**config.mk**
```make
export PLATFORM = asap7
export DESIGN_NAME = lambdagen_s1
export DESIGN_NICKNAME = d
export VERILOG_FILES = /design/src/rtl/lambdagen_s1.sv
export SDC_FILE = /design/constraint.sdc
export NUM_CORES = 1
export LEC_CHECK = 0
export BUFFER_PORTS_ARGS = -buffer_cell BUFx2_ASAP7_75t_R
export CAP_MARGIN = 15
export CORE_MARGIN = 1.5
export CORE_UTILIZATION = 60
export CORNER = WC
export CTS_CLUSTER_SIZE = 24
export DETAILED_ROUTE_END_ITERATION = 10
export HOLD_SLACK_MARGIN = 6.0
export PLACE_DENSITY = 0.9
export SLEW_MARGIN = 30
export SYNTH_ARGS = -nofsm -noshare
export SYNTH_HDL_FRONTEND = slang
export SYNTH_SLANG_ARGS = --single-unit
```
**constraint.sdc**
```tcl
# times in ps, capacitances in fF
create_clock -name clk -period 957 [get_ports clk]
set_input_delay 47.85 -clock clk [delete_from_list [all_inputs] [get_ports clk]]
set_output_delay 47.85 -clock clk [all_outputs]
set_load 1 [all_outputs]
```
**src/rtl/lambdagen_s1.sv**
```systemverilog
// lambdagen_s1: triangle setup stage 1 -- edge deltas, degenerate-triangle cull,
// input FIFO and a stall-aware output register stage.
module lambdagen_s1 #(
  parameter int ZWIDTH  = 16,
  parameter int XWIDTH  = 9,
  parameter int YWIDTH  = 8,
  parameter int IDWIDTH = 16,
  parameter int DEPTH   = 4,
  parameter int CWIDTH  = 16
) (
  input  logic                      clk,
  input  logic                      rst,
  input  logic                      in_valid,
  output logic                      in_ready,
  input  logic [XWIDTH-1:0]         x1_in,
  input  logic [XWIDTH-1:0]         x2_in,
  input  logic [XWIDTH-1:0]         x3_in,
  input  logic [YWIDTH-1:0]         y1_in,
  input  logic [YWIDTH-1:0]         y2_in,
  input  logic [YWIDTH-1:0]         y3_in,
  input  logic [ZWIDTH-1:0]         z1_in,
  input  logic [ZWIDTH-1:0]         z2_in,
  input  logic [ZWIDTH-1:0]         z3_in,
  input  logic [IDWIDTH-1:0]        tID_in,
  input  logic                      stall,
  output logic                      valid,
  output logic [XWIDTH:0]           dl1x_s1,
  output logic [XWIDTH:0]           dl2x_s1,
  output logic [YWIDTH:0]           dl1y_s1,
  output logic [YWIDTH:0]           dl2y_s1,
  output logic [XWIDTH-1:0]         x1_s1,
  output logic [XWIDTH-1:0]         x2_s1,
  output logic [YWIDTH-1:0]         y1_s1,
  output logic [YWIDTH-1:0]         y2_s1,
  output logic [ZWIDTH-1:0]         z1_s1,
  output logic [ZWIDTH-1:0]         z2_s1,
  output logic [ZWIDTH-1:0]         z3_s1,
  output logic [IDWIDTH-1:0]        tID_s1,
  output logic [CWIDTH-1:0]         cull_count,
  output logic [$clog2(DEPTH):0]    fifo_level
);
  localparam int AW = $clog2(DEPTH);
  logic [AW-1:0] wp, rp;
  logic [XWIDTH:0] d1x, d2x;
  logic [YWIDTH:0] d1y, d2y;
  logic acc, cull, push, pop;
  logic [XWIDTH:0]  m_d1x [DEPTH];
  logic [XWIDTH:0]  m_d2x [DEPTH];
  logic [YWIDTH:0]  m_d1y [DEPTH];
  logic [YWIDTH:0]  m_d2y [DEPTH];
  logic [XWIDTH-1:0] m_x1 [DEPTH];
  logic [XWIDTH-1:0] m_x2 [DEPTH];
  logic [YWIDTH-1:0] m_y1 [DEPTH];
  logic [YWIDTH-1:0] m_y2 [DEPTH];
  logic [ZWIDTH-1:0] m_z1 [DEPTH];
  logic [ZWIDTH-1:0] m_z2 [DEPTH];
  logic [ZWIDTH-1:0] m_z3 [DEPTH];
  logic [IDWIDTH-1:0] m_id [DEPTH];
  // one extra bit on each operand keeps the two's-complement difference exact
  assign d1x = {1'b0, x2_in} - {1'b0, x1_in};
  assign d2x = {1'b0, x3_in} - {1'b0, x2_in};
  assign d1y = {1'b0, y2_in} - {1'b0, y1_in};
  assign d2y = {1'b0, y3_in} - {1'b0, y2_in};
  assign in_ready = fifo_level != (AW+1)'(DEPTH);
  assign acc = in_valid && in_ready;
  assign cull = acc && ((d1x == '0 && d1y == '0) || (d2x == '0 && d2y == '0));
  assign push = acc && !cull;
  assign pop = !stall && fifo_level != '0;
  always_ff @(posedge clk) begin
    if (push) begin
      m_d1x[wp] <= d1x;
      m_d2x[wp] <= d2x;
      m_d1y[wp] <= d1y;
      m_d2y[wp] <= d2y;
      m_x1[wp] <= x1_in;
      m_x2[wp] <= x2_in;
      m_y1[wp] <= y1_in;
      m_y2[wp] <= y2_in;
      m_z1[wp] <= z1_in;
      m_z2[wp] <= z2_in;
      m_z3[wp] <= z3_in;
      m_id[wp] <= tID_in;
    end
  end
  always_ff @(posedge clk) begin
    if (rst) begin
      wp <= '0;
      rp <= '0;
      fifo_level <= '0;
      cull_count <= '0;
    end else begin
      wp <= wp + AW'(push);
      rp <= rp + AW'(pop);
      fifo_level <= fifo_level + (AW+1)'(push) - (AW+1)'(pop);
      if (cull && cull_count != '1) cull_count <= cull_count + CWIDTH'(1);
    end
  end
  always_ff @(posedge clk) begin
    if (rst) begin
      valid <= 1'b0;
      dl1x_s1 <= '0;
      dl2x_s1 <= '0;
      dl1y_s1 <= '0;
      dl2y_s1 <= '0;
      x1_s1 <= '0;
      x2_s1 <= '0;
      y1_s1 <= '0;
      y2_s1 <= '0;
      z1_s1 <= '0;
      z2_s1 <= '0;
      z3_s1 <= '0;
      tID_s1 <= '0;
    end else begin
      valid <= pop;
      if (pop) begin
        dl1x_s1 <= m_d1x[rp];
        dl2x_s1 <= m_d2x[rp];
        dl1y_s1 <= m_d1y[rp];
        dl2y_s1 <= m_d2y[rp];
        x1_s1 <= m_x1[rp];
        x2_s1 <= m_x2[rp];
        y1_s1 <= m_y1[rp];
        y2_s1 <= m_y2[rp];
        z1_s1 <= m_z1[rp];
        z2_s1 <= m_z2[rp];
        z3_s1 <= m_z3[rp];
        tID_s1 <= m_id[rp];
      end
    end
  end
endmodule
```
### After elaboration in Yosys (flattened, before gate mapping)

Memories as Yosys holds them, arrays and structs flattened. A register that Yosys moved wholly into a read port is not among the register bits.
Index checks and enable logic that the tools add are counted.

* register bits after elaboration: 24
* latch bits: 0
* RAM bits: 544
* bits in read-only memories: 0
* output and inout port bits: 157
* word-level logic and storage cells: 45
* memories: 12

Memory list
* m_id: words 4, width 16, read ports 1, clocked after memory_dff 1, write ports 1, line 58 `logic [IDWIDTH-1:0] m_id [DEPTH];`
* m_z1: words 4, width 16, read ports 1, clocked after memory_dff 1, write ports 1, line 55 `logic [ZWIDTH-1:0] m_z1 [DEPTH];`
* m_z2: words 4, width 16, read ports 1, clocked after memory_dff 1, write ports 1, line 56 `logic [ZWIDTH-1:0] m_z2 [DEPTH];`
* m_z3: words 4, width 16, read ports 1, clocked after memory_dff 1, write ports 1, line 57 `logic [ZWIDTH-1:0] m_z3 [DEPTH];`
* m_d1x: words 4, width 10, read ports 1, clocked after memory_dff 1, write ports 1, line 47 `logic [XWIDTH:0] m_d1x [DEPTH];`
* m_d2x: words 4, width 10, read ports 1, clocked after memory_dff 1, write ports 1, line 48 `logic [XWIDTH:0] m_d2x [DEPTH];`
* 6 more memories

* add/subtract/negate cells: 9
* multiply operators: 0
* div/mod/pow operators: 0
* order comparisons: 0
* equal/unequal tests: 2
* shift-type cells: 0
* multiplexer cells: 2
* bitwise gates (word level): 0
* reductions and logical operators: 15

Operators by type and width (number)
* 10-bit zero test: 2
* 9-bit by 9-bit subtractor with 10-bit output: 2
* 9-bit zero test: 2
* 8-bit by 8-bit subtractor with 9-bit output: 2
* 16-bit by 1-bit adder with 16-bit output, second input constant: 1
* 16-bit != test, second input constant: 1
* 1-bit logical AND: 7
* 2-bit by 1-bit adder with 2-bit output: 2
* 3-bit by 1-bit adder with 3-bit output: 1
* 3-bit != test, second input constant: 1
* 3-bit nonzero test: 1
* 3-bit by 1-bit subtractor with 3-bit output: 1
* 1-bit zero test: 2
* 1-bit 2-to-1 mux: 2
* 1-bit logical OR: 1

### Depth between registers and ports, before layout

Gate-level depths: netlist (run 1).

* word-level depth: 9
* mapped depth: 19

### Worst setup path before layout (run 1)

No wires, ideal clock.

* kind: input port to flip-flop
* start point: input port y2_in[0]
* end point: register fifo_level[2]
* setup time: 28.1 ps
* data arrival time: 868.1 ps
* slack: 60.7 ps
* cell stages on the path: 18
* path buffers: 2
* cell sequence: BUFx3 INVx1 AND2x2 FAx1 NOR2x1 AND5x1 INVx1 OR5x1 OR4x1 OR5x1 AND3x1 OR2x2 BUFx2 AOI21x1 FAx1 XNOR2x2 XNOR2x2 AND2x2

* word-level cells in the longest chain between the ends: 9

Ends and longest elaborated chain
* start: declaration: line 19 `input logic [YWIDTH-1:0] y2_in,`
* 8-bit by 8-bit subtractor with 9-bit output: line 62 `assign d1y = {1'b0, y2_in} - {1'b0, y1_in};`
* named net d1y[1]: line 45 `logic [YWIDTH:0] d1y, d2y;`
* 9-bit zero test: line 66 `assign cull = acc && ((d1x == '0 && d1y == '0) || (d2x == '0 && d2y == '0));`
* 1-bit logical AND: line 66
* 1-bit logical OR: line 66
* 1-bit logical AND: line 66
* 1-bit zero test: line 67 `assign push = acc && !cull;`
* 1-bit logical AND: line 67
* 3-bit by 1-bit adder with 3-bit output: line 94 `fifo_level <= fifo_level + (AW+1)'(push) - (AW+1)'(pop);`
* 3-bit by 1-bit subtractor with 3-bit output: line 94
* end signal: assignment: line 94
* end: declaration: line 40 `output logic [$clog2(DEPTH):0] fifo_level`

The timed path passes the listed nets, and every way through them passes these cells.
A chain may end at the register's enable or synchronous reset.

### Worst setup path after layout (run 1)

* start point: input port y1_in[0]
* end point: memory m_x2[3][3]

* word-level cells in the longest chain between the ends: 9

Ends and longest elaborated chain
* start: declaration: line 18 `input logic [YWIDTH-1:0] y1_in,`
* 8-bit by 8-bit subtractor with 9-bit output: line 62
* 9-bit zero test: line 66
* 1-bit logical AND: line 66
* 1-bit logical OR: line 66
* 1-bit logical AND: line 66
* 1-bit zero test: line 67
* 1-bit logical AND: line 67
* 1-bit 2-to-1 mux: line 70 `if (push) begin`
* 1-bit 2-to-1 mux (not written as such): line 76 `m_x2[wp] <= x2_in;`
* end: declaration: line 52 `logic [XWIDTH-1:0] m_x2 [DEPTH];`

No other way between the ends.

==> results.sh, run 1 <==
export IMPL_hold_viol_final=0
export IMPL_row_count=105
export IMPL_leakage_nw=6350
export IMPL_io_buffers=275
export IMPL_layout_drive_gt1_share=0.289
export IMPL_synth_warnings=1
export IMPL_clk_pin_slew_worst_paths_ps=25
export IMPL_cts_root_buffer="BUFx8"
export IMPL_place_congestion=0.586
export IMPL_worst_ep_required_time_ps=1066
export IMPL_layout_commonest_cell="DFFHQNx1"
export IMPL_vias=35900
export IMPL_drtPass1Iterations=4
export IMPL_synthSimpleGateAreaFrac=0.196
export IMPL_cts_sinks=704
export IMPL_tns_ps=0
export IMPL_fillers=3669
export IMPL_synth_fa_ha_area_frac=0.00771
export IMPL_max_cap_viol_count=0
export IMPL_wl_per_cell_um=2.52
export IMPL_syn_cell_area_um2=489
export IMPL_synth_comb_area_leader="compound AO/OA/AOI/OAI gates"
export IMPL_syn_nets=4128
export IMPL_io_pin_count=276
export IMPL_crit_fanout=45
export IMPL_p_per_area_mw_per_mm2=5860
export IMPL_antenna_left=0
export IMPL_fin_skew_ps=13.9
export IMPL_synth_cell_types=41
export IMPL_routed_wirelength_um=11100
export IMPL_ys_seq_area_frac=0.419
export IMPL_crit_type="in -> reg"
export IMPL_cts_tree="built"
export IMPL_syn_avg_cell_area_um2=0.122
export IMPL_cp_arrival_ps=940
export IMPL_rrSetupSlack_ps=213
export IMPL_min_period_over_period=0.869
export IMPL_ys_ff_latch=704
export IMPL_numCtsBuffers=39
export IMPL_post_cts_resized=0
export IMPL_finalSetupViolCount=0
export IMPL_dp_hpwl_um=7060
export IMPL_grt_overflow=0
export IMPL_grt_pass1_wl_um=16900
export IMPL_vias_per_cell=8.11
export IMPL_grt_pass1_vias=31500
export IMPL_ys_async_sr_fraction=0
export IMPL_max_freq_mhz=1200
export IMPL_end_kind="flop"
export IMPL_outcome="finished clean"
export IMPL_syn_inst=4004
export IMPL_start_util=0.606
export IMPL_worst_pin_slew_ps=222
export IMPL_slew_violations=0
export IMPL_fp_dieH_um=31.6
export IMPL_grt_usage=0.129
export IMPL_final_core_util=0.652
export IMPL_rsz0062_at_grt="no"
export IMPL_ir_drop_mv=2.30
export IMPL_period_minus_slack_ps=831
export IMPL_clockBufferDepth=3
export IMPL_final_cell_mix="DFFHQNx1 (701), INVx1 (616), AND3x1 (567), BUFx2 (489), OA211x2 (410)"
export IMPL_synth_xor_xnor_area_share=0.0220
export IMPL_insertion_delay_ps=139
export IMPL_grt_max_degree=103
export IMPL_die_area_um2=996
export IMPL_flow_area_growth_from_synthesis_pct=7.73
export IMPL_drc=0
export IMPL_n_antenna_cell=0
export IMPL_synth_compound_area_frac=0.227
export IMPL_core_um2=808
export IMPL_cts_htree_levels=2
export IMPL_slew_headroom=0.305
export IMPL_worstHoldPathType="in -> reg"
export IMPL_start_kind="input port"
export IMPL_synthFlopType="DFFHQNx1"
export IMPL_final_nets=4261
export IMPL_dieWidth_um=31.6
export IMPL_dr_first_iter_drc_count=1003
[layer usage]
| layer | routed length [µm] | GRT usage | vias up |
|---|---|---|---|
| M7 | 11 | 0.00111 | - |
| M5 | 297 | 0.0216 | 4 |
| M2 | 3590 | 0.293 | 19100 |
| M6 | 0 | 0 | 4 |
| M3 | 5570 | 0.271 | 3012 |
| M4 | 1670 | 0.0375 | 287 |
| M1 | - | - | 13500 |
[flip-flops by register name, indices dropped and copies added (netlist names), 36 cells and up]
signal and count:
m_d1x 40, m_x1 36, m_d1y 36, m_x2 36, m_z2 64, m_z3 64
m_z1 64, m_id 64, m_d2x 40, m_d2y 36
[report_power, final]
part | internal, W | switching [W] | total, W
sequential | 0.00126 | 0.000165 | 0.00142
combinational | 0.000585 | 0.000553 | 0.00114
clock | 0.000282 | 0.000242 | 0.000524
[critical path, stage by stage]
cell     delay (ps)
BUFx2            23
BUFx2            27
BUFx2            40
AND2x2           40
FAx1             45
XNOR2x2          68
XNOR2x2          55
AND5x1           65
INVx1            15
OR5x1            73
OR4x1            61
OR5x1            84
AND4x2           53
NAND2x1          82
BUFx6f           91
AO21x1           51
[per-stage QoR]
stage / setup slack, ps / power [W] / std cells / area [µm²] / hold WS, ps
3_5_place_dp: 45.6 / 0.00255 / 4147 / 492 / 78.3
2_1_floorplan: 60.7 / 0.00242 / 4004 / 489 / 75.8
5_1_grt: 124 / 0.00318 / 4429 / 527 / 7.69
3_3_place_gp: 57.4 / 0.00251 / 4135 / 488 / 77.6
6_report: 126 / 0.00309 / 4429 / 527 / 14.3
4_1_cts: 150 / 0.00307 / 4411 / 523 / 6.30
[logic make-up after synthesis]
family	after synthesis
xor gates and xnor gates	67
DFF	704
and+or+nand+nor	1084
AOI/OAI and AO/OA	1034
adders and majority gates	26
buffers and inverters	1089
[area by class of cell]
cell class	count	area [µm²]	share of cell area
inverter	625	27.6	0.0523
sequential	704	205	0.389
clock inverter	11	1.27	0.00241
timing repair buffer	556	48.1	0.0912
multi-input combinational	2211	221	0.420
tap	263	7.67	0.0145
clock buffer	59	16.1	0.0305
[cell usage after synthesis, drive strengths merged, types with 3 or more instances]
| cell | instances | area, µm² |
|---|---|---|
| NOR2 | 12 | 1.05 |
| OR2 | 7 | 0.612 |
| AND2 | 28 | 2.45 |
| OR3 | 141 | 12.3 |
| AO22 | 10 | 1.31 |
| AOI21 | 190 | 22.2 |
| AND4 | 5 | 0.539 |
| INV | 625 | 27.4 |
| OAI21 | 5 | 0.583 |
| FA | 5 | 1.02 |
| XOR2 | 16 | 2.57 |
| XNOR2 | 51 | 8.19 |
| BUF | 464 | 35.5 |
| OA21 | 16 | 1.63 |
| OR5 | 3 | 0.350 |
| MAJ | 21 | 2.76 |
| DFFHQN | 704 | 205 |
| NAND3 | 5 | 0.802 |
| AO31 | 5 | 1.17 |
| NAND2 | 309 | 27.2 |
| AND5 | 5 | 0.583 |
| AO21 | 379 | 33.2 |
| AND3 | 567 | 49.6 |
| AO221 | 8 | 1.17 |
| OA211 | 410 | 47.8 |
[final timing paths]
check | depth (start not counted) | from | to
setup / recovery | 16 | y1_in[0] | m_x2[3][3]
hold / removal | 4 | x2_in[0] | m_x2[1][0]
setup reg to reg | 10 | cull_count[1] | cull_count[4]
hold reg to reg | 1 | m_d2x[1][5] | m_d2x[1][5]
[what timing repair did]
action	4_1_cts	5_1_grt
setup buffers	0	0
hold buffers	194	4
endpoints found under the hold margin	359	5
(Power assumes the default switching activity.)
==> inputs of run 2 (changes only) <==
--- a/config.mk
+++ b/config.mk
@@ -8,12 +8,12 @@
 export BUFFER_PORTS_ARGS = -buffer_cell BUFx2_ASAP7_75t_R
 export CAP_MARGIN = 15
 export CORE_MARGIN = 1.5
-export CORE_UTILIZATION = 60
+export CORE_UTILIZATION = 55
 export CORNER = WC
 export CTS_CLUSTER_SIZE = 24
 export DETAILED_ROUTE_END_ITERATION = 10
 export HOLD_SLACK_MARGIN = 6.0
-export PLACE_DENSITY = 0.9
+export PLACE_DENSITY = 0.88
 export SLEW_MARGIN = 30
 export SYNTH_ARGS = -nofsm -noshare
 export SYNTH_HDL_FRONTEND = slang
==> constraint.sdc (replaced) <==
# times in ps, capacitances in fF
create_clock -name clk -period 740 [get_ports clk]
set_input_delay 37 -clock clk [delete_from_list [all_inputs] [get_ports clk]]
set_output_delay 37 -clock clk [all_outputs]
set_load 1 [all_outputs]
==> run 2 against run 1 <==
Net effect:
- combinational power up 32%
- global-route usage shrank 0.50 points
- sequential share of layout area decreased by 1.5 points
- final cell count rose by 7.0%
- sequential power is 30% higher
- cell area up 3.9%
- sequential cell count did not move
- routed wire length up 3.4%
- setup slack got worse by 120 ps
- worst hold slack is essentially flat
- clock power increased by 26%
- critical endpoint is now m_z1[2][14]
==> results.sh, run 2 (synthesis results as in run 1) <==
export IMPL_io_buffers=275
export IMPL_combPwrFrac=0.376
export IMPL_p_per_area_mw_per_mm2=7310
export IMPL_max_freq_mhz=1360
export IMPL_tns_ps=0
export IMPL_layout_commonest_cell="BUFx2"
export IMPL_start_util=0.553
export IMPL_slew_violations=0
export IMPL_dp_hpwl_um=7700
export IMPL_wl_per_cell_um=2.43
export IMPL_numCtsBuffers=40
export IMPL_start_kind="input port"
export IMPL_cts_sinks=704
export IMPL_cts_tree="built"
export IMPL_grt_use_m4=0.0306
export IMPL_flow_area_growth_from_synthesis_pct=11.9
export IMPL_worstHoldStart="x1_in[5]"
export IMPL_antenna_left=0
export IMPL_ir_drop_mv=2.82
export IMPL_rsz0062_at_grt="no"
export IMPL_reg2reg_to="cull_count[10]"
export IMPL_io_pin_count=276
export IMPL_clk_pin_slew_worst_paths_ps=25
export IMPL_drtPass1Iterations=5
export IMPL_n_antenna_cell=0
export IMPL_place_congestion=0.597
export IMPL_max_cap_viol_count=0
export IMPL_dieWidth_um=32.8
export IMPL_rrSetupSlack_ps=48
export IMPL_row_count=110
export IMPL_vias=37000
export IMPL_die_area_mm2=0.00108
export IMPL_p_seq_frac=0.459
export IMPL_fin_skew_ps=14.5
export IMPL_insertion_delay_ps=143
export IMPL_crit_fanout=28
export IMPL_hold_viol_final=0
export IMPL_drc=0
export IMPL_fp_dieH_um=32.8
export IMPL_worst_pin_slew_ps=235
export IMPL_crit_type="in -> reg"
export IMPL_internal_power_w=0.00274
export IMPL_final_nets=4558
export IMPL_min_path_cells=5
export IMPL_holdWs_ps=14.3
export IMPL_layout_drive_gt1_share=0.337
export IMPL_period_minus_slack_ps=736
export IMPL_finalSetupViolCount=0
export IMPL_cp_arrival_ps=862
export IMPL_switching_share=0.314
export IMPL_worst_ep_required_time_ps=866
export IMPL_worstHoldPathType="in -> reg"
export IMPL_slew_headroom=0.267
export IMPL_r2r_start="cull_count[2]"
export IMPL_power_switching_w=0.00126
export IMPL_clockBufferDepth=3
export IMPL_fin_cells=4740
export IMPL_dp_cells=4351
export IMPL_core_um2=885
export IMPL_grt_max_degree=79
export IMPL_routed_wirelength_um=11500
export IMPL_cts_root_buffer="BUFx8"
export IMPL_busiest_layer="M2"
export IMPL_holdPathEnd="m_x1[0][5]"
export IMPL_min_period_over_period=0.995
export IMPL_cts_htree_levels=2
export IMPL_leakage_nw=6690
export IMPL_grt_usage=0.124
export IMPL_grt_pass1_wl_um=17500
export IMPL_m3_usage=0.259
export IMPL_dr_first_iter_drc_count=1081
export IMPL_outcome="finished clean"
export IMPL_clkPwrFrac=0.165
export IMPL_end_kind="flop"
export IMPL_grt_overflow=0
export IMPL_rr_worst_depth=12
export IMPL_final_cell_mix="BUFx2 (745), DFFHQNx1 (701), INVx1 (615), AND3x1 (566), OA211x2 (410)"
export IMPL_vias_per_cell=7.80
export IMPL_grt_pass1_vias=33000
export IMPL_grt_use_m2=0.287
## run 2: cell count changes in the layout (fill, tap and decap cells not counted), moves of 5 or more
cell / before / now
BUFx12f: 7 / 2
BUFx2: 489 / 745
BUFx6f: 20 / 57
BUFx3: 11 / 31
BUFx5: 14 / 19
BUFx16f: 50 / 36
## run 2: area by class of cell
cell class | count | area [µm²]
flip-flops and latches | 704 | 205
clock buffers | 59 | 15.2
clock inverters | 13 | 1.65
multi-input cells | 2211 | 222
fillers | 3923 | 338
repair buffers | 852 | 68.3
well taps | 276 | 8.05
inverters | 625 | 27.6
## run 2: worst max-delay path by stage
stage	startpoint	to	slack [ps]
after detailed placement	y2_in[0]	fifo_level[2]	-102
after floorplan	y2_in[0]	fifo_level[2]	-96
final	y2_in[0]	m_z1[2][14]	4
after CTS	y2_in[0]	m_z3[0][1]	10
after global placement	y2_in[0]	fifo_level[2]	-100
after global routing	y2_in[0]	m_z1[2][14]	2
## run 2: stage by stage
step / util / total power [W] / instance area [µm²] / worst slack [ps]
floorplan: - / 0.00313 / 490 / -95.7
global route: 0.619 / 0.00412 / 548 / 1.71
detailed placement: 0.573 / 0.00333 / 507 / -102
finish: 0.619 / 0.00401 / 548 / 3.69
CTS: 0.618 / 0.00399 / 547 / 9.72
global placement: 0.572 / 0.00330 / 507 / -100
## run 2: power groups by stage
stage / clock (W) / combinational (W) / sequential (W)
after floorplan: 0 / 0.00128 / 0.00184
after global placement: 0 / 0.00143 / 0.00187
after detailed placement: 0 / 0.00146 / 0.00187
after CTS: 0.000659 / 0.00149 / 0.00184
after global routing: 0.000683 / 0.00158 / 0.00186
final: 0.000661 / 0.00151 / 0.00184
## run 2: timing repair
action | 4_1_cts | 5_1_grt
hold buffers | 311 | 0
setup endpoints to repair | 0 | 38
resized for setup | 0 | 6
setup buffers | 0 | 2
endpoints found under the hold margin | 364 | 0
## run 2: worst max-delay path, stage by stage
cell and delay, ps:
BUFx2 20, BUFx2 38, INVx5 14, AND2x4 29, FAx1 45, XNOR2x2 67, XNOR2x2 48, AND5x2 56
INVx1 13, OR5x1 65, OR4x1 53, OR5x1 74, BUFx2 38, AND4x2 45, BUFx6f 50, BUFx6f 47
AND3x1 39, BUFx2 29, AO21x1 33
## run 2: layer usage
| metal | wire, µm | up-vias |
|---|---|---|
| M3 | 5680 | 3118 |
| M7 | 5 | - |
| M4 | 1730 | 319 |
| M5 | 328 | 4 |
| M2 | 3780 | 19400 |
| M6 | 0 | 2 |
| M1 | - | 14100 |
==> inputs of run 3 (changes only) <==
--- a/config.mk
+++ b/config.mk
@@ -5,6 +5,7 @@
 export SDC_FILE = /design/constraint.sdc
 export NUM_CORES = 1
 export LEC_CHECK = 0
+export ABC_AREA = 1
 export BUFFER_PORTS_ARGS = -buffer_cell BUFx2_ASAP7_75t_R
 export CAP_MARGIN = 15
 export CORE_MARGIN = 1.5
@@ -13,7 +14,7 @@
 export CTS_CLUSTER_SIZE = 24
 export DETAILED_ROUTE_END_ITERATION = 10
 export HOLD_SLACK_MARGIN = 6.0
-export PLACE_DENSITY = 0.88
+export PLACE_DENSITY = 0.87
 export SLEW_MARGIN = 30
 export SYNTH_ARGS = -nofsm -noshare
 export SYNTH_HDL_FRONTEND = slang
==> run 3 against run 2 <==
Net effect:
- sequential cell count stayed put
- clock skew is 1.1 ps higher
- clock-buffer cell count is 4 higher
- critical endpoint is now cull_count[9]
==> results.sh, run 3 <==
export IMPL_flow_area_growth_from_synthesis_pct=11.8
export IMPL_internal_power_w=0.00272
export IMPL_clkPwrFrac=0.167
export IMPL_synth_cell_types=38
export IMPL_dr_first_iter_drc_count=863
export IMPL_clockBufferDepth=3
export IMPL_wl_per_cell_um=2.66
export IMPL_io_pin_count=276
export IMPL_total_power_w=0.00410
export IMPL_synth_warnings=1
export IMPL_rsz0062_at_grt="no"
export IMPL_syn_avg_cell_area_um2=0.141
export IMPL_crit_fanout=14
export IMPL_layout_drive_gt1_share=0.264
export IMPL_layout_commonest_cell="DFFHQNx1"
export IMPL_numCtsBuffers=41
export IMPL_grt_pass1_vias=34000
export IMPL_end_kind="flop"
export IMPL_post_cts_resized=0
export IMPL_fin_area_um2=598
export IMPL_vias_per_cell=8.06
export IMPL_ys_ff_latch=704
export IMPL_fin_skew_ps=15.6
export IMPL_syn_cell_area_um2=535
export IMPL_cts_sinks=704
export IMPL_fp_dieH_um=34.2
export IMPL_power_switching_w=0.00137
export IMPL_cp_arrival_ps=811
export IMPL_synthFlopType="DFFHQNx1"
export IMPL_fillers=4022
export IMPL_path_cells="NOR2x1, NAND2x1, NOR2x1, NAND2x1, NOR2x1, NAND2x1, NOR2x1, AND3x1, NAND2x1, NOR2x1, NAND2x2, NAND3x1, BUFx2, INVx1, NAND2x1, AOI21x1"
export IMPL_ys_async_sr_fraction=0
export IMPL_synth_largest_area_cell="DFFHQNx1"
export IMPL_rrSetupSlack_ps=45
export IMPL_switching_share=0.334
export IMPL_hold_viol_final=0
export IMPL_combPwrFrac=0.351
export IMPL_min_period_over_period=0.939
export IMPL_cts_root_buffer="BUFx8"
export IMPL_drtPass1Iterations=6
export IMPL_synth_common_cells="DFFHQNx1 (704), OAI21x1 (587), NAND3x1 (564)"
export IMPL_fin_cells=4595
export IMPL_slew_violations=0
export IMPL_cts_htree_levels=2
export IMPL_dp_cells=4197
export IMPL_dpl_cell_area_um2=554
export IMPL_ys_seq_area_frac=0.384
export IMPL_dp_hpwl_um=8120
export IMPL_n_antenna_cell=0
export IMPL_routed_wirelength_um=12200
export IMPL_dieWidth_um=34.2
export IMPL_period_minus_slack_ps=695
export IMPL_worst_pin_slew_ps=227
export IMPL_grt_pass1_wl_um=18600
export IMPL_clk_pin_slew_worst_paths_ps=26
export IMPL_slew_headroom=0.289
export IMPL_insertion_delay_ps=143
export IMPL_outcome="finished clean"
export IMPL_vias=37000
export IMPL_place_congestion=0.577
export IMPL_worst_ep_required_time_ps=856
export IMPL_ir_drop_mv=2.94
export IMPL_postCtsSetupRepairBufs=0
export IMPL_crit_type="reg -> reg"
export IMPL_finalSetupViolCount=0
export IMPL_antenna_left=0
export IMPL_p_per_area_mw_per_mm2=6850
export IMPL_max_cap_viol_count=0
export IMPL_syn_nets=3915
export IMPL_final_nets=4403
export IMPL_p_seq_frac=0.481
export IMPL_critPathMaxStageDelay_ps=101
export IMPL_row_count=115
export IMPL_final_cell_mix="DFFHQNx1 (701), BUFx2 (675), OAI21x1 (587), NAND3x1 (564), AO21x1 (552)"
export IMPL_die_area_mm2=0.00117
export IMPL_grt_overflow=0
export IMPL_core_um2=967
export IMPL_max_freq_mhz=1440
export IMPL_yosys_top_cells_area="DFFHQNx1 (38%), NAND3x1 (17%), OAI21x1 (13%)"
export IMPL_grt_max_degree=103
export IMPL_start_util=0.553
export IMPL_cts_tree="built"
export IMPL_drc=0
export IMPL_synth_top_area_frac=0.384
export IMPL_syn_inst=3791
export IMPL_yosysMostFrequentCell="DFFHQNx1"
export IMPL_grt_usage=0.123
export IMPL_worstHoldPathType="in -> reg"
export IMPL_holdBufCountCts=314
export IMPL_leakage_nw=6910
export IMPL_start_kind="flop"
export IMPL_cpMaxStageDelayCell="DFFHQNx1"
export IMPL_io_buffers=275
==> run 3: cell count changes after synthesis, sizes merged, moves of 148 or more <==
cell,before,now
AOI21,190,42
AO21,379,553
NAND3,5,567
AND3,567,13
OA211,410,0
INV,625,408
NAND2,309,71
OAI21,5,587
==> run 3: routing by layer <==
metal | up-vias | track usage | wire, µm
M2 | 20200 | 0.284 | 4090
M3 | 2746 | 0.261 | 6160
M5 | 7 | 0.0222 | 360
M1 | 13800 | - | -
M4 | 287 | 0.0282 | 1590
M6 | 0 | 0.000212 | 8
M7 | - | 0 | 0
==> run 3: power groups by stage <==
stage	combinational, W	sequential (W)	clock [W]
after detailed placement	0.00139	0.00200	0
final	0.00144	0.00197	0.000686
after CTS	0.00142	0.00197	0.000686
after global routing	0.00151	0.00200	0.000712
after global placement	0.00136	0.00199	0
after floorplan	0.00118	0.00195	0
==> run 3: final timing paths <==
path | start | to | cells past startpoint
max | cull_count[0] | cull_count[9] | 16
min | x2_in[4] | m_x2[3][4] | 4
max reg2reg | cull_count[0] | cull_count[9] | 16
min reg2reg | m_z1[3][13] | m_z1[3][13] | 1
==> run 3: final cells by class <==
type | instances | area (µm²) | area share
clock inverters | 8 | 1.50 | 0.00251
clock buffers | 63 | 16.4 | 0.0274
inverters | 408 | 18.2 | 0.0305
repair buffers | 800 | 69.8 | 0.117
multi-input cells | 2324 | 278 | 0.465
flip-flops and latches | 704 | 205 | 0.343
well taps | 288 | 8.40 | 0.0140
==> run 3: logic make-up after synthesis <==
group           after synthesis  share of synthesized area
compound gates             1341                      0.270
simple gates                915                      0.230
buf+inv                     763                     0.0958
flops                       704                      0.384
xor+xnor                     59                     0.0177
fa+ha+maj                     9                    0.00289
==> run 3: worst max-delay path: cells and delay by family (launching register included) <==
| kind | cells | cell delay (ps) |
|---|---|---|
| flip-flops | 1 | 101 |
| buffers and inverters | 2 | 110 |
| AO/OA/AOI/OAI | 1 | 20 |
| AND/OR/NAND/NOR | 13 | 432 |
==> run 3: through the flow <==
step | hold WS, ps | setup WS, ps | utilization | setup TNS (ps)
floorplan | 54.1 | 3.51 | - | 0
global placement | 74.3 | -6.82 | 0.569 | -294
detailed placement | 75.3 | -13.5 | 0.572 | -911
CTS | 11.3 | 50.8 | 0.614 | 0
global route | 10.3 | 17.7 | 0.618 | 0
finish | 15.2 | 45.0 | 0.618 | 0
